$ cat src/rtl/pipeline_hazard_ctrl_pkg.sv
// Shared CPU types: FSM states and register-index constants.
// Imported by the hazard controller and its RAW comparator.
package cpu_pkg;

  localparam int REG_W = 5;
  localparam logic [REG_W-1:0] REG_ZERO = 5'd0;

  typedef enum logic [1:0] {
    RUN  = 2'd0,
    WAIT = 2'd1,
    ERR  = 2'd2
  } mem_state_t;

endpackage

$ cat src/rtl/pipeline_hazard_ctrl_if.sv
// Level request/ack handshake to the data memory / NIC port.
// master = hazard controller, slave = memory side.
interface pipeline_hazard_ctrl_if;

  logic dmem_req;
  logic dmem_we;
  logic dmem_ack;

  modport master (
    output dmem_req,
    output dmem_we,
    input  dmem_ack
  );

  modport slave (
    input  dmem_req,
    input  dmem_we,
    output dmem_ack
  );

endinterface

$ cat src/rtl/pipeline_hazard_ctrl_detect.sv
// RAW comparator between the ID sources and the EXMEM destination.
// r0 never matches; WB producers are covered by write-before-read.
module hazard_detect
  import cpu_pkg::*;
(
  input  logic [REG_W-1:0] id_rA,
  input  logic [REG_W-1:0] id_rB,
  input  logic             id_rA_used,
  input  logic             id_rB_used,
  input  logic [REG_W-1:0] exmem_rD,
  input  logic             exmem_wrEn,
  output logic             hit_a,
  output logic             hit_b,
  output logic             rhaz
);

  logic prod;

  assign prod  = exmem_wrEn & (exmem_rD != REG_ZERO);
  assign hit_a = prod & id_rA_used & (id_rA == exmem_rD);
  assign hit_b = prod & id_rB_used & (id_rB == exmem_rD);
  assign rhaz  = hit_a | hit_b;

endmodule

$ cat src/rtl/pipeline_hazard_ctrl.sv
// Hazard/stall sequencer with dmem handshake and timeout watchdog.
// HAZARD_FWD_EN: resolve EXMEM RAW by forwarding instead of a bubble.
module pipeline_hazard_ctrl
  import cpu_pkg::*;
#(
  parameter int MEM_TIMEOUT = 64
) (
  input  logic             clk,
  input  logic             reset,
  input  logic [REG_W-1:0] id_rA,
  input  logic [REG_W-1:0] id_rB,
  input  logic             id_rA_used,
  input  logic             id_rB_used,
  input  logic [REG_W-1:0] exmem_rD,
  input  logic             exmem_wrEn,
  input  logic             exmem_memEn,
  input  logic             exmem_memwrEn,
  input  logic             exmem_br_taken,
  pipeline_hazard_ctrl_if.master dmem,
  output logic             stall_pc,
  output logic             stall_ifid,
  output logic             stall_idex,
  output logic             bubble_idex,
  output logic             flush_ifid,
  output logic             fwd_rA,
  output logic             fwd_rB,
  output logic             mem_timeout
);

  localparam int CNT_W = $clog2(MEM_TIMEOUT + 1);
  localparam logic [CNT_W-1:0] CNT_MAX = CNT_W'(MEM_TIMEOUT);

  mem_state_t       state, state_n;
  logic [CNT_W-1:0] cnt, cnt_n, cnt_inc;
  logic             req, mstall;
  logic             hit_a, hit_b, rhaz;
  logic             in_err, sel_ms, sel_br, sel_hz;

  hazard_detect u_detect (
    .id_rA      (id_rA),
    .id_rB      (id_rB),
    .id_rA_used (id_rA_used),
    .id_rB_used (id_rB_used),
    .exmem_rD   (exmem_rD),
    .exmem_wrEn (exmem_wrEn),
    .hit_a      (hit_a),
    .hit_b      (hit_b),
    .rhaz       (rhaz)
  );

  always_ff @(posedge clk) begin
    if (reset) begin
      state       <= RUN;
      cnt         <= '0;
      mem_timeout <= 1'b0;
    end else begin
      state <= state_n;
      cnt   <= cnt_n;
      if (state_n == ERR)
        mem_timeout <= 1'b1;
    end
  end

  // saturating: never wraps past the watchdog limit
  assign cnt_inc = (cnt == CNT_MAX) ? cnt : cnt + CNT_W'(1);

  always_comb begin
    state_n = state;
    cnt_n   = cnt;
    req     = 1'b0;
    mstall  = 1'b0;
    unique case (state)
      RUN: begin
        mstall = exmem_memEn & ~dmem.dmem_ack;
        if (exmem_memEn) begin
          req = 1'b1;
          if (!dmem.dmem_ack) begin
            state_n = WAIT;
            cnt_n   = '0;
          end
        end
      end
      WAIT: begin
        req    = 1'b1;
        mstall = exmem_memEn & ~dmem.dmem_ack;
        cnt_n  = cnt_inc;
        if (dmem.dmem_ack)
          state_n = RUN;
        else if (cnt_inc == CNT_MAX)
          state_n = ERR;
      end
      ERR: begin
        mstall = 1'b1;
      end
      default: begin
        state_n = RUN;
      end
    endcase
  end

  assign dmem.dmem_req = req;
  assign dmem.dmem_we  = req & exmem_memwrEn;

  assign in_err = (state == ERR);
  assign sel_ms = mstall & ~in_err;
  assign sel_br = exmem_br_taken & ~mstall;
  assign sel_hz = rhaz & ~mstall & ~exmem_br_taken;

  always_comb begin
    stall_pc    = 1'b0;
    stall_ifid  = 1'b0;
    stall_idex  = 1'b0;
    bubble_idex = 1'b0;
    flush_ifid  = 1'b0;
    fwd_rA      = 1'b0;
    fwd_rB      = 1'b0;
`ifdef HAZARD_FWD_EN
    if (!in_err) begin
      fwd_rA = hit_a;
      fwd_rB = hit_b;
    end
`endif
    unique case (1'b1)
      in_err, sel_ms: begin
        stall_pc   = 1'b1;
        stall_ifid = 1'b1;
        stall_idex = 1'b1;
      end
      sel_br: begin
        flush_ifid  = 1'b1;
        bubble_idex = 1'b1;
      end
      sel_hz: begin
`ifndef HAZARD_FWD_EN
        stall_pc    = 1'b1;
        stall_ifid  = 1'b1;
        bubble_idex = 1'b1;
`endif
      end
      default: begin
      end
    endcase
  end

`ifndef HAZARD_FWD_EN
  logic unused_hits;
  assign unused_hits = hit_a ^ hit_b;
`endif

endmodule

$ cat src/flat_wrapper.sv
// flat-port wrapper written by rule: the top's interface ports become plain ports
module pipeline_hazard_ctrl_flat import cpu_pkg::*;
#(
  parameter int MEM_TIMEOUT = 64
)
  (clk, reset, id_rA, id_rB, id_rA_used, id_rB_used, exmem_rD, exmem_wrEn, exmem_memEn, exmem_memwrEn, exmem_br_taken, stall_pc, stall_ifid, stall_idex, bubble_idex, flush_ifid, fwd_rA, fwd_rB, mem_timeout, dmem_dmem_req, dmem_dmem_we, dmem_dmem_ack);
  pipeline_hazard_ctrl_if dmem_i ();
  input  logic clk;
  input  logic reset;
  input  logic [REG_W-1:0] id_rA;
  input  logic [REG_W-1:0] id_rB;
  input  logic id_rA_used;
  input  logic id_rB_used;
  input  logic [REG_W-1:0] exmem_rD;
  input  logic exmem_wrEn;
  input  logic exmem_memEn;
  input  logic exmem_memwrEn;
  input  logic exmem_br_taken;
  output logic stall_pc;
  output logic stall_ifid;
  output logic stall_idex;
  output logic bubble_idex;
  output logic flush_ifid;
  output logic fwd_rA;
  output logic fwd_rB;
  output logic mem_timeout;
  output wire logic [$bits(dmem_i.dmem_req)-1:0] dmem_dmem_req;
  output wire logic [$bits(dmem_i.dmem_we)-1:0] dmem_dmem_we;
  input wire logic [$bits(dmem_i.dmem_ack)-1:0] dmem_dmem_ack;
  assign dmem_dmem_req = dmem_i.dmem_req;
  assign dmem_dmem_we = dmem_i.dmem_we;
  assign dmem_i.dmem_ack = dmem_dmem_ack;
  pipeline_hazard_ctrl #(.MEM_TIMEOUT(MEM_TIMEOUT)) u_core (.clk(clk), .reset(reset), .id_rA(id_rA), .id_rB(id_rB), .id_rA_used(id_rA_used), .id_rB_used(id_rB_used), .exmem_rD(exmem_rD), .exmem_wrEn(exmem_wrEn), .exmem_memEn(exmem_memEn), .exmem_memwrEn(exmem_memwrEn), .exmem_br_taken(exmem_br_taken), .dmem(dmem_i), .stall_pc(stall_pc), .stall_ifid(stall_ifid), .stall_idex(stall_idex), .bubble_idex(bubble_idex), .flush_ifid(flush_ifid), .fwd_rA(fwd_rA), .fwd_rB(fwd_rB), .mem_timeout(mem_timeout));
endmodule
$ cat config.mk
export PLATFORM = ihp-sg13g2
export DESIGN_NAME = pipeline_hazard_ctrl_flat
export DESIGN_NICKNAME = d
export VERILOG_FILES = /design/src/rtl/pipeline_hazard_ctrl_pkg.sv /design/src/rtl/pipeline_hazard_ctrl_if.sv /design/src/rtl/pipeline_hazard_ctrl_detect.sv /design/src/rtl/pipeline_hazard_ctrl.sv /design/src/flat_wrapper.sv
export SDC_FILE = /design/constraint.sdc
export NUM_CORES = 1
export LEC_CHECK = 0
export ABC_AREA = 1
export ABC_CLOCK_PERIOD_IN_PS = 2700
export BUFFER_PORTS_ARGS = -buffer_cell sg13g2_buf_2
export CORE_AREA = 24 24 87 90
export CTS_CLUSTER_SIZE = 5
export DETAILED_ROUTE_END_ITERATION = 8
export DIE_AREA = 0 0 111 114
export MAX_ROUTING_LAYER = Metal4
export PLACE_DENSITY = 0.68
export SLEW_MARGIN = 25
export SYNTH_ARGS = -nofsm -noshare
export SYNTH_HDL_FRONTEND = slang
export SYNTH_SLANG_ARGS = --single-unit
$ cat constraint.sdc
create_clock -name clk -period 2.7 [get_ports clk]
set_input_delay 0.135 -clock clk [delete_from_list [all_inputs] [get_ports clk]]
set_output_delay 0.135 -clock clk [all_outputs]
set_load 0.01 [all_outputs]
### After elaboration in Yosys (flattened, before gate mapping)

Cells that the tools add are included.

* bits of input ports: 24
* bits in registers: 10
* bits in writable memories: 0
* output and inout bits: 10
* memories kept: 0
* latch bits: 0
* memory bits (read-only): 0
* logic and storage cells: 53

* multiplexer cells: 16
* equal/unequal tests: 9
* bitwise operators: 16
* reduce and logical (&&, ||, !) cells: 8
* $lt $le $gt $ge: 0
* multipliers: 0
* add/sub/neg operators: 1
* shift-type cells: 0
* divide/modulo/power cells: 0

Operator list (number)
* two-way mux 7 bit: 3
* == test 7 bit (second input constant): 2
* one-hot mux 7 bit (2 select lines): 1
* bitwise AND 1 bit: 11
* == test 5 bit: 2
* two-way mux 2 bit: 4
* adder 7 x 1 -> 7 bit (second input constant): 1
* one-hot mux 2 bit (3 select lines): 1
* OR reduction 2 bit: 3
* two-way mux 1 bit: 5
* nonzero test 5 bit: 1
* == test 2 bit (second input constant): 2
* != test 2 bit (second input constant): 2
* inverter 1 bit: 4
* one-hot mux 1 bit (2 select lines): 2
* AND reduction 3 bit: 1
* OR reduction 3 bit: 1
* == test 2 x 1 -> 1 bit (second input constant): 1
* zero test 2 bit: 1
* nonzero test 2 bit: 1
* OR 1 bit: 1

### Logic depth before layout (Yosys ltp)

Gate-level depths: netlist of run 1.

* depth after elaboration: 9
* mapped depth: 11
* depth with buffers taken out: 11

### Modules after synthesis

From an unflattened synthesis of run 1, not the netlist that was laid out.

* cells, all modules: 123
* area, all modules: 1466.0 µm²

By module, submodules not included
* pipeline_hazard_ctrl: instances 1, seq. area each 489.9 µm², area each 1181.1 µm², cells an instance 94
* hazard_detect: instances 1, seq. area each 0.0 µm², area each 284.9 µm², cells an instance 29

### Least setup slack after synthesis of run 1

Ideal clock, no wire load.

* path kind: flip-flop to flip-flop
* start: register u_core.cnt[1]
* end: register u_core.mem_timeout
* cell stages (with the launch flop): 11
* data arrival time: 0.896 ns
* path buffers: 0
* library setup time: 0.116 ns
* slack: 1.688 ns
* required time: 2.584 ns
* cell sequence: dfrbpq_1 nand2_2 nor3_2 nand3_1 nand2_1 nand2_2 nor2b_2 nand3_1 nand2_1 nand2_2 nand2_1

* cells in the longest elaborated chain, start to end: 7
* elaborated cells on any way between the ends: 8
* those cells by class: add/sub: 1; eq/ne: 3; mux: 4

RTL lines
* from (decl): RTL line pipeline_hazard_ctrl.sv:34 `logic [CNT_W-1:0] cnt, cnt_n, cnt_inc;`
* from (signal assigned): RTL line pipeline_hazard_ctrl.sv:58 `cnt <= cnt_n;`
* adder 7 x 1 -> 7 bit / == test 7 bit (equally long branches): RTL line pipeline_hazard_ctrl.sv:65 `assign cnt_inc = (cnt == CNT_MAX) ? cnt : cnt + CNT_W'(1);`
* two-way mux 7 bit *: RTL line pipeline_hazard_ctrl.sv:65
* == test 7 bit *: RTL line pipeline_hazard_ctrl.sv:89 `else if (cnt_inc == CNT_MAX)`
* two-way mux 2 bit *: RTL line pipeline_hazard_ctrl.sv:89
* two-way mux 2 bit *: RTL line pipeline_hazard_ctrl.sv:87 `if (dmem.dmem_ack)`
* one-hot mux 2 bit (3 select lines) *: RTL line pipeline_hazard_ctrl.sv:72 `unique case (state)`
* == test 2 bit *: RTL line pipeline_hazard_ctrl.sv:59 `if (state_n == ERR)`
* to (signal assigned): RTL line pipeline_hazard_ctrl.sv:55 `mem_timeout <= 1'b0;`
* to (signal assigned): RTL line pipeline_hazard_ctrl.sv:60 `mem_timeout <= 1'b1;`
* to (decl): RTL line pipeline_hazard_ctrl.sv:27 `output logic mem_timeout`

Every way passes the cells marked *; elsewhere a longest branch is shown, timed or not.
A chain may end at the register's enable or synchronous reset.

### Final worst setup path of run 1

* start: register u_core.state[1]
* end: output stall_pc

* cells in the longest elaborated chain, start to end: 8
* elaborated cells on any way between the ends: 12
* those cells by class: eq/ne: 2; mux: 2; bitwise: 5; reduce/logical: 3

RTL lines
* from (decl): RTL line pipeline_hazard_ctrl.sv:33 `mem_state_t state, state_n;`
* from (signal assigned): RTL line pipeline_hazard_ctrl.sv:57 `state <= state_n;`
* == test 2 x 1 -> 1 bit / zero test 2 bit (equally long branches): RTL line pipeline_hazard_ctrl.sv:72
* OR reduction 2 bit (no source line)
* one-hot mux 1 bit (2 select lines): RTL line pipeline_hazard_ctrl.sv:72
* inverter 1 bit: RTL line pipeline_hazard_ctrl.sv:107 `assign sel_hz = rhaz & ~mstall & ~exmem_br_taken;`
* bitwise AND 1 bit (2 in series): RTL line pipeline_hazard_ctrl.sv:107
* OR reduction 3 bit (no source line) *
* two-way mux 1 bit *: RTL line pipeline_hazard_ctrl.sv:123 `unique case (1'b1)`
* to (decl): RTL line flat_wrapper.sv:19 `output logic stall_pc;`

Marked as above.

==> reports/results.tsv, run 1 <==
stage	metric	value	unit
detailed_routing	via_per_inst	4.86	
placement	gp_congestion	0.597	
finish	fin_nets	193	
sta	finalMaxSlewViolations	0	
logic_synthesis	synth-simple-area-share	36.8	%
sta	worst_pin_slew	0.290	ns
clocking	cts_max_level	1	
worst_setup_path	crit_type	flip-flop to output port	
finish	nFillCells	252	
sta	fin_crit	1.17	ns
grt	grt_max_degree	9	
logic_synthesis	synth_top_area_cell	dfrbpq_1	
worst_setup_path	r2r_start	u_core.cnt[1]	
sta	finalCritPeriodShare	43.5	%
logic_synthesis	synthMuxAreaShare	0	%
clocking	clock_path_buffers	2	
die	start_util	38.2	%
detailed_routing	postRouteAntennaNets	0	
worst_setup_path	cp.arrival	1.04	ns
sta	setup-tns-final	0	ns
die	row_count	16	
detailed_routing	vias	811	
clocking	ctsRootBufferMaster	buf_2	
detailed_routing	drc	0	
die	dieWidth	111	µm
logic_synthesis	seq_area_frac_synth	33.8	%
detailed_routing	wl	3150	µm
clocking	path_clk_slew	0.06	ns
hold_path	hold_start	reset	
finish	area_growth	24.7	%
hold_path	hold_depth	2	
die	io_pins	34	
sta	fmax	851	MHz
logic_synthesis	synthXorXnorAreaFrac	6.00	%
pwr	peakVddDrop	0.832	mV
worst_setup_path	worstPathMaxFanout	3	
logic_synthesis	postSynthCellCount	125	
clocking	post-cts-setup-buffer-count	0	
worst_setup_path	worst-r2r-cell-count	10	
pwr	powerDensity	165	nW/µm²
finish	final_common_cell	buf_2	
die	die_area	12700	µm²
die	nWellTaps	0	
logic_synthesis	ys.warnings.count	1	
sta	rsz0062_at_grt	no	
clocking	clock_latency	0.16	ns
worst_setup_path	worstReg2RegEnd	u_core.mem_timeout	
detailed_routing	drt_iter0_drc	40	
placement	dp_slack	1.57	ns
worst_setup_path	critPathLaunchType	flip-flop	
sta	clock_skew	0.00462	ns
detailed_routing	dr.pass1.iters	4	
die	fp.dieH	114	µm
clocking	cts_resized	0	
die	core_area	3800	µm²
logic_synthesis	synth_comb_area_leader	simple AND/OR/NAND/NOR gates	
grt	grt_pass1_vias	822	
pwr	leakage	128	nW
clocking	cts_made_buffers	3	
logic_synthesis	synth.distinct_cells	23	
run_status	outcome	completed	
sta	hold_violations	0	
logic_synthesis	synth_compound_area_share	11.7	%
grt	track_usage	4.88	%
logic_synthesis	yosysTopAreaCellShare	33.8	%
grt	antenna_found_initial	0	
logic_synthesis	syn-cell-area	1450	µm²
grt	overflow	0	
placement	place_hpwl	2820	µm
clocking	numClockSinks	10	
clocking	cts_tree	done	
sta	drv_fanout	0	
finish	drive_gt1_share	24.6	%
sta	slew_headroom	88.4	%
detailed_routing	routedWlPerCell	18.9	µm
worst_setup_path	r2r_setup_slack	1.55	ns
placement	port_buffers	31	
hold_path	holdPathEnd	u_core.state[0]	
logic_synthesis	ys_seq_elements	10	
worst_setup_path	cp-end-kind	output port	
hold_path	worst_hold_path_type	input pin to flip-flop	
sta	setup_violations	0	
sta	worst_slack	1.53	ns
logic_synthesis	avgSynthCellArea	11.6	µm²
finish	final_cell_mix	34 x buf_2, 29 x nand2_1, 22 x inv_1	
worst_setup_path	required	2.57	ns
logic_synthesis	synth_ff_type	dfrbpq_1	
finish	diodes	0	
grt	grt_pass1_wl	4810	µm
logic_synthesis	synthTopCellsByArea	dfrbpq_1 34%, nand2_1 15%, inv_1 8.3%, a21oi_1 5.6%, nor2_1 5.5%	
flow_run	drv_cap	0	
clocking	cts_hold_repair.buffers	0	
kinds of logic after synthesis:
family | count (synthesis)
AO/OA/AOI/OAI | 17
XOR/XNOR | 6
buffers and inverters | 26
flip-flops | 10
other | 2
AND/OR/NAND/NOR | 64
synthesized netlist by cell type (all sizes together), types with 4 or more instances:
master and count:
a21oi 9, buf 4, dfrbpq 10, inv 22, nand2 32, nand2b 5
nand3 6, nor2 13
worst max-delay path, stage by stage (launching register included):
cell and delay, ns:
dfrbpq_1 0.21, nand2b_1 0.09, nor2_1 0.05, inv_1 0.03, nand2_1 0.07, inv_1 0.06
nand3_1 0.07, a21oi_1 0.07, nand2_1 0.07, nand2_1 0.06, buf_2 0.09
per-stage QoR:
step	hold slack [ns]	cells	cell area, µm²	utilization (%)	power (mW)
3_3_place_gp	0.282	164	1780	46.9	0.250
5_1_grt	0.0971	167	1810	47.6	0.314
3_5_place_dp	0.281	164	1780	46.9	0.251
2_1_floorplan	0.279	135	1520	-	0.229
6_report	0.114	167	1810	47.6	0.299
4_1_cts	0.0982	167	1810	47.6	0.303
where the power goes:
| part | internal (mW) | switching [mW] | total [mW] |
|---|---|---|---|
| Combinational | 0.0208 | 0.0247 | 0.0456 |
| Clock | 0.0221 | 0.0288 | 0.0510 |
| Sequential | 0.201 | 0.000864 | 0.202 |
| Total | 0.244 | 0.0544 | 0.299 |
cell type report:
| cell class | count | area (µm²) | area share (%) |
|---|---|---|---|
| Clock buffer | 3 | 27.2 | 1.50 |
| Inverter | 22 | 120 | 6.61 |
| Multi-Input combinational cell | 87 | 791 | 43.7 |
| Sequential cell | 10 | 490 | 27.1 |
| Tie cell | 12 | 87.1 | 4.81 |
| Timing Repair Buffer | 33 | 296 | 16.3 |
flip-flops by register name, summed over array words and instances (netlist names):
name,count
u_core.cnt,7
u_core.mem_timeout,1
u_core.state,2
worst max-delay path by stage:
stage	startpoint	endpoint	slack, ns	depth (start not counted)
5_1_grt	u_core.cnt[2]	u_core.mem_timeout	1.38	10
3_5_place_dp	u_core.cnt[1]	u_core.mem_timeout	1.57	10
2_1_floorplan	u_core.cnt[1]	u_core.mem_timeout	1.69	10
6_report	u_core.state[1]	stall_pc	1.53	10
4_1_cts	u_core.state[1]	stall_pc	1.51	10
3_3_place_gp	u_core.cnt[0]	u_core.state[1]	1.62	10
routing by layer:
layer / global-route usage, % / up-vias / routed length [µm]
Metal1: - / 469 / -
Metal4: 0 / 0 / 43
Metal2: 9.29 / 329 / 1950
Metal5: - / - / 0
Metal3: 5.23 / 13 / 1150
(Power assumes the default switching activity.)
==> run 2, diff against run 1 <==
Settings changed: ABC_CLOCK_PERIOD_IN_PS 2700 to 1090.
Clock period 2.7 ns to 1.09 ns, I/O delays scaled along.
==> run 2 against run 1 <==
Effect of this change: global-route usage grew 0.41 points; non-clock buffer count grew 16; sequential power increased by 150%; clock power grew to 2.6 times the previous value; clock-buffer cell count unchanged; die area unchanged; utilization rose by 5.5 points; highest routed layer unchanged.
==> reports/results.tsv, run 2 (synthesis results as in run 1) <==
stage	metric	value	unit	change
worst_setup_path	required	1.14	ns	-1.43 ns
sta	rsz0062_at_grt	yes		
sta	drv_fanout	0		unchanged
clocking	clock_latency	0.16	ns	about the same
finish	diodes	0		unchanged
worst_setup_path	cp.arrival	1.14	ns	+0.10 ns
clocking	clock_path_buffers	2		unchanged
worst_setup_path	worstPathMaxFanout	3		unchanged
detailed_routing	dr.pass1.iters	4		unchanged
finish	regMostFlops	u_core.cnt		
detailed_routing	vias	932		+15%
sta	worst_slack	0.00108	ns	-1.52 ns
pwr	peakVddDrop	2.94	mV	+250%
die	core_area	3800	µm²	unchanged
worst_setup_path	cp-end-kind	flip-flop		
sta	setup_violations	0		unchanged
clocking	path_clk_slew	0.06	ns	about the same
grt	grt_pass1_wl	5280	µm	+9.7%
detailed_routing	drc	0		unchanged
finish	drive_gt1_share	32.2	%	+7.7 points
die	start_util	38.2	%	unchanged
finish	reg.largest.list	u_core.cnt x7, u_core.state x2, u_core.mem_timeout x1		
placement	gp_congestion	0.600		+0.52%
clocking	cts_max_level	1		unchanged
finish	fin_nets	209		+8.3%
finish	final_common_cell	buf_2		
placement	port_buffers	31		unchanged
worst_setup_path	critPathLaunchType	flip-flop		
sta	fin_crit	1.09	ns	
sta	hold_violations	0		unchanged
pwr	leakage	117	nW	-8.9%
flow_run	drv_cap	0		unchanged
worst_setup_path	crit_type	flip-flop to flip-flop		
placement	placed_cells	168		+2.4%
sta	fmax	918	MHz	
finish	layoutNonFillerInstCount	183		+9.6%
detailed_routing	via_per_inst	5.09		+4.9%
detailed_routing	wl	3680	µm	+17%
sta	finalCritPeriodShare	99.9	%	
die	die_area	12700	µm²	unchanged
detailed_routing	postRouteAntennaNets	0		unchanged
die	dieWidth	111	µm	unchanged
pwr	powerDensity	378	nW/µm²	+130%
grt	antenna_found_initial	0		unchanged
sta	hold_slack	0.132	ns	+0.0184 ns
detailed_routing	drt_iter0_drc	81		+100%
sta	slew_headroom	93.0	%	+4.5 points
clocking	cts_tree	done		
run_status	outcome	completed		
finish	fin_area	2020	µm²	+12%
finish	seq_area	497	µm²	+1.5%
sta	clock_skew	0.00520	ns	+0.000578 ns
finish	multiInputGateArea	835	µm²	+5.5%
die	row_count	16		unchanged
finish	nFillCells	252		unchanged
hold_path	worst_hold_path_type	input pin to flip-flop		
finish	area_growth	39.2	%	
finish	final_cell_mix	33 x buf_2, 21 x nand2_1, 20 x inv_1		
detailed_routing	routedWlPerCell	20.1	µm	+6.6%
clocking	ctsRootBufferMaster	buf_2		
finish	largest_reg_flops	7		unchanged
clocking	numClockSinks	10		unchanged
grt	track_usage	5.30	%	+0.41 points
placement	place_hpwl	2930	µm	+3.9%
placement	dp_slack	-0.000204	ns	-1.57 ns
clocking	cts_made_buffers	3		unchanged
sta	finalMaxSlewViolations	0		unchanged
sta	worst_pin_slew	0.176	ns	-0.114 ns
grt	grt_pass1_vias	871		+6.0%
die	nWellTaps	0		unchanged
grt	overflow	0		unchanged
die	fp.dieH	114	µm	unchanged
grt	grt_max_degree	9		unchanged
placement	post_dp_cell_area	1810	µm²	+1.6%
die	io_pins	34		unchanged
-- run 2: cell types whose count changed in the layout (fill, tap and decap cells not counted), sizes merged --
| cell | delta |
|---|---|
| buf | +15 |
| dlygate4sd3 | +1 |
-- run 2: where the power goes --
part / internal, mW / switching (mW)
clock: 0.0549 / 0.0782
sequential: 0.499 / 0.00125
combinational: 0.0628 / 0.0684
total: 0.617 / 0.148
-- run 2: worst max-delay path: stages, from the launching register on --
cell and delay (ns):
dfrbpq_2 0.20, nand2_2 0.06, nor3_2 0.14, buf_2 0.12, nand2_2 0.07, nand2_1 0.05
nand2_1 0.07, nor2_2 0.06, nand3_1 0.08, nand2_1 0.05, nand2_2 0.05, nand2_2 0.03
-- run 2: timing repair --
action                     CTS  global route
setup buffers                5             6
hold endpoints to repair     0             1
setup endpoints to repair    5             6
pin swaps                    4             7
hold buffers                 0             1
resized for setup            6            14
-- run 2: cell type report --
class	count	share of cell area [%]
clock buffer	3	1.35
inverter	22	6.10
tie	12	4.31
timing repair buffer	49	22.4
multi-input combinational	87	41.3
sequential	10	24.6
-- run 2: layer usage --
metal   GRT usage (%)  vias to the layer above  wire, µm
Metal5              -                        -         0
Metal3           5.17                       40      1260
Metal2           10.6                      387      2240
Metal4          0.193                        0       177
Metal1              -                      505         -
-- run 2: worst paths after layout --
kind | startpoint | end | slack (ns) | depth (start not counted)
max reg2reg | u_core.cnt[1] | u_core.mem_timeout | 0.001 | 11
min reg2reg | u_core.mem_timeout | u_core.mem_timeout | 0.31 | 2
min | dmem_dmem_ack | u_core.state[0] | 0.13 | 4
max | u_core.cnt[1] | u_core.mem_timeout | 0.001 | 11
-- run 2: stage by stage --
stage                      TNS (ns)  total power [mW]  utilization, %
after CTS                   -0.0257             0.756            49.8
final                             0             0.765            53.1
after floorplan                   0             0.567               -
after global placement            0             0.620            47.7
after detailed placement  -0.000204             0.623            47.7
after global routing         -0.371             0.801            53.1
==> run 3, diff against run 2 <==
Settings changed: CORE_AREA 24 24 87 90 to 20 20 83 86, DIE_AREA 0 0 111 114 to 0 0 103 106.
==> run 3 against run 2 <==
Effect of this change: cell count grew 1.6%; sequential power barely moved; clock power hardly changed; highest routed layer unchanged.
==> reports/results.tsv, run 3 (synthesis results as in run 1) <==
stage	metric	value	unit	change
finish	final_cell_mix	36 x buf_2, 24 x nand2_1, 18 x inv_1, 18 x buf_1, 10 x tiehi		
grt	antenna_found_initial	0		unchanged
sta	hold_violations	0		unchanged
run_status	outcome	completed		
clocking	cts_made_buffers	3		unchanged
sta	finalMaxSlewViolations	0		unchanged
sta	slew_headroom	86.9	%	-6.1 points
finish	diodes	0		unchanged
die	row_count	16		unchanged
clocking	numClockSinks	10		unchanged
finish	regMostFlops	u_core.cnt		
grt	grt_pass1_vias	859		-1.4%
worst_setup_path	critPathLaunchType	flip-flop		
clocking	clock_latency	0.16	ns	about the same
worst_setup_path	required	1.14	ns	about the same
grt	overflow	0		unchanged
worst_setup_path	worstPathMaxFanout	4		+1
sta	drv_fanout	0		unchanged
placement	gp_congestion	0.621		+3.5%
grt	grt_max_degree	9		unchanged
detailed_routing	drt_iter0_drc	66		-19%
sta	setup_violations	0		unchanged
finish	final_common_cell	buf_2		
clocking	path_clk_slew	0.06	ns	about the same
sta	fin_crit	1.08	ns	-0.00767 ns
clocking	cts_tree	done		
grt	track_usage	6.09	%	+0.80 points
die	core_area	3770	µm²	-0.76%
clocking	ctsRootBufferMaster	buf_2		
sta	finalCritPeriodShare	99.2	%	-0.70 points
grt	grt_pass1_wl	5260	µm	-0.40%
placement	place_hpwl	2820	µm	-3.7%
placement	dp_slack	-0.0174	ns	-0.0172 ns
sta	rsz0062_at_grt	yes		
die	nWellTaps	0		unchanged
worst_setup_path	cp.arrival	1.13	ns	about the same
sta	fmax	925	MHz	+0.71%
pwr	peakVddDrop	14.2	mV	+380%
clocking	cts_max_level	1		unchanged
placement	port_buffers	31		unchanged
sta	setup-tns-final	0	ns	unchanged
detailed_routing	via_per_inst	4.94		-3.0%
pwr	powerDensity	377	nW/µm²	-0.24%
die	die_area	10900	µm²	-14%
die	io_pins	34		unchanged
detailed_routing	dr.pass1.iters	4		unchanged
die	start_util	38.5	%	+0.29 points
detailed_routing	wl	3580	µm	-2.6%
sta	worst_slack	0.00875	ns	+0.00767 ns
worst_setup_path	cp-end-kind	flip-flop		
pwr	leakage	116	nW	-0.75%
placement	post_dp_cell_area	1810	µm²	unchanged
finish	reg.largest.list	u_core.cnt x7, u_core.state x2, u_core.mem_timeout x1		
finish	fin_area	2010	µm²	-0.45%
finish	drive_gt1_share	32.3	%	about the same
hold_path	worst_hold_path_type	input pin to flip-flop		
detailed_routing	drc	0		unchanged
flow_run	drv_cap	0		unchanged
die	dieWidth	103	µm	-7.2%
finish	area_growth	38.6	%	
detailed_routing	postRouteAntennaNets	0		unchanged
detailed_routing	vias	919		-1.4%
die	fp.dieH	106	µm	-7.0%
detailed_routing	routedWlPerCell	19.3	µm	-4.2%
sta	clock_skew	0.00332	ns	-0.00188 ns
clocking	clock_path_buffers	2		unchanged
worst_setup_path	crit_type	flip-flop to flip-flop		
finish	largest_reg_flops	7		unchanged
sta	worst_pin_slew	0.329	ns	+0.153 ns
finish	fin_nets	212		+1.4%
[run 3: cell types whose count changed in the layout (fill, tap and decap cells not counted), moves of 2 or more]
cell / delta
buf_2: +3
buf_1: +2
nand2_1: +3
inv_1: -2
inv_2: +2
buf_8: -2
nand2_2: -3
[run 3: what timing repair did]
action                                 in CTS  in global routing
resized for setup                           6                 13
setup buffers                              10                  7
pin swaps                                   4                  9
setup endpoints to repair                   5                  7
endpoints found under the hold margin       0                  1
hold buffers                                0                  1
[run 3: final timing paths]
path              depth (start not counted)                  to          startpoint  slack, ns
setup / recovery                         10  u_core.mem_timeout       u_core.cnt[2]      0.009
hold / removal                            4     u_core.state[0]       dmem_dmem_ack       0.14
setup reg to reg                         10  u_core.mem_timeout       u_core.cnt[2]      0.009
hold reg to reg                           2  u_core.mem_timeout  u_core.mem_timeout       0.32
[run 3: cell type report]
class,count,area [µm²]
Clock buffer,3,27.2
Fill cell,241,1760
Inverter,22,127
Multi-Input combinational cell,87,827
Sequential cell,10,497
Tie cell,12,87.1
Timing Repair Buffer,52,446
[run 3: through the flow]
stage                     util [%]  cells  total power, mW  hold WS [ns]
after floorplan                  -    135            0.567         0.184
after global placement        48.0    168            0.620         0.180
after detailed placement      48.0    168            0.623         0.184
after CTS                     51.1    181            0.755       0.00744
after global routing          53.3    186            0.792         0.140
final                         53.3    186            0.759         0.143
[run 3: metal layers]
metal	wire (µm)	vias to the layer above	share of wire (%)	GRT usage, %
Metal3	1180	29	33	5.50
Metal1	-	511	-	-
Metal2	2280	379	64	13.0
Metal5	0	-	0	-
Metal4	116	0	3.2	0
[run 3: power breakdown]
| part | internal, mW | switching (mW) |
|---|---|---|
| clock network | 0.0549 | 0.0786 |
| registers | 0.499 | 0.00129 |
| logic | 0.0579 | 0.0678 |
[run 3: worst max-delay path, stage by stage (launching register included)]
cell	delay, ns
dfrbpq_1	0.21
inv_2	0.04
nor3_2	0.14
nand3_1	0.17
nand2_1	0.07
nand2b_1	0.07
nor2_2	0.06
nand3_1	0.07
nand2_1	0.05
nand2_2	0.05
nand2_1	0.03
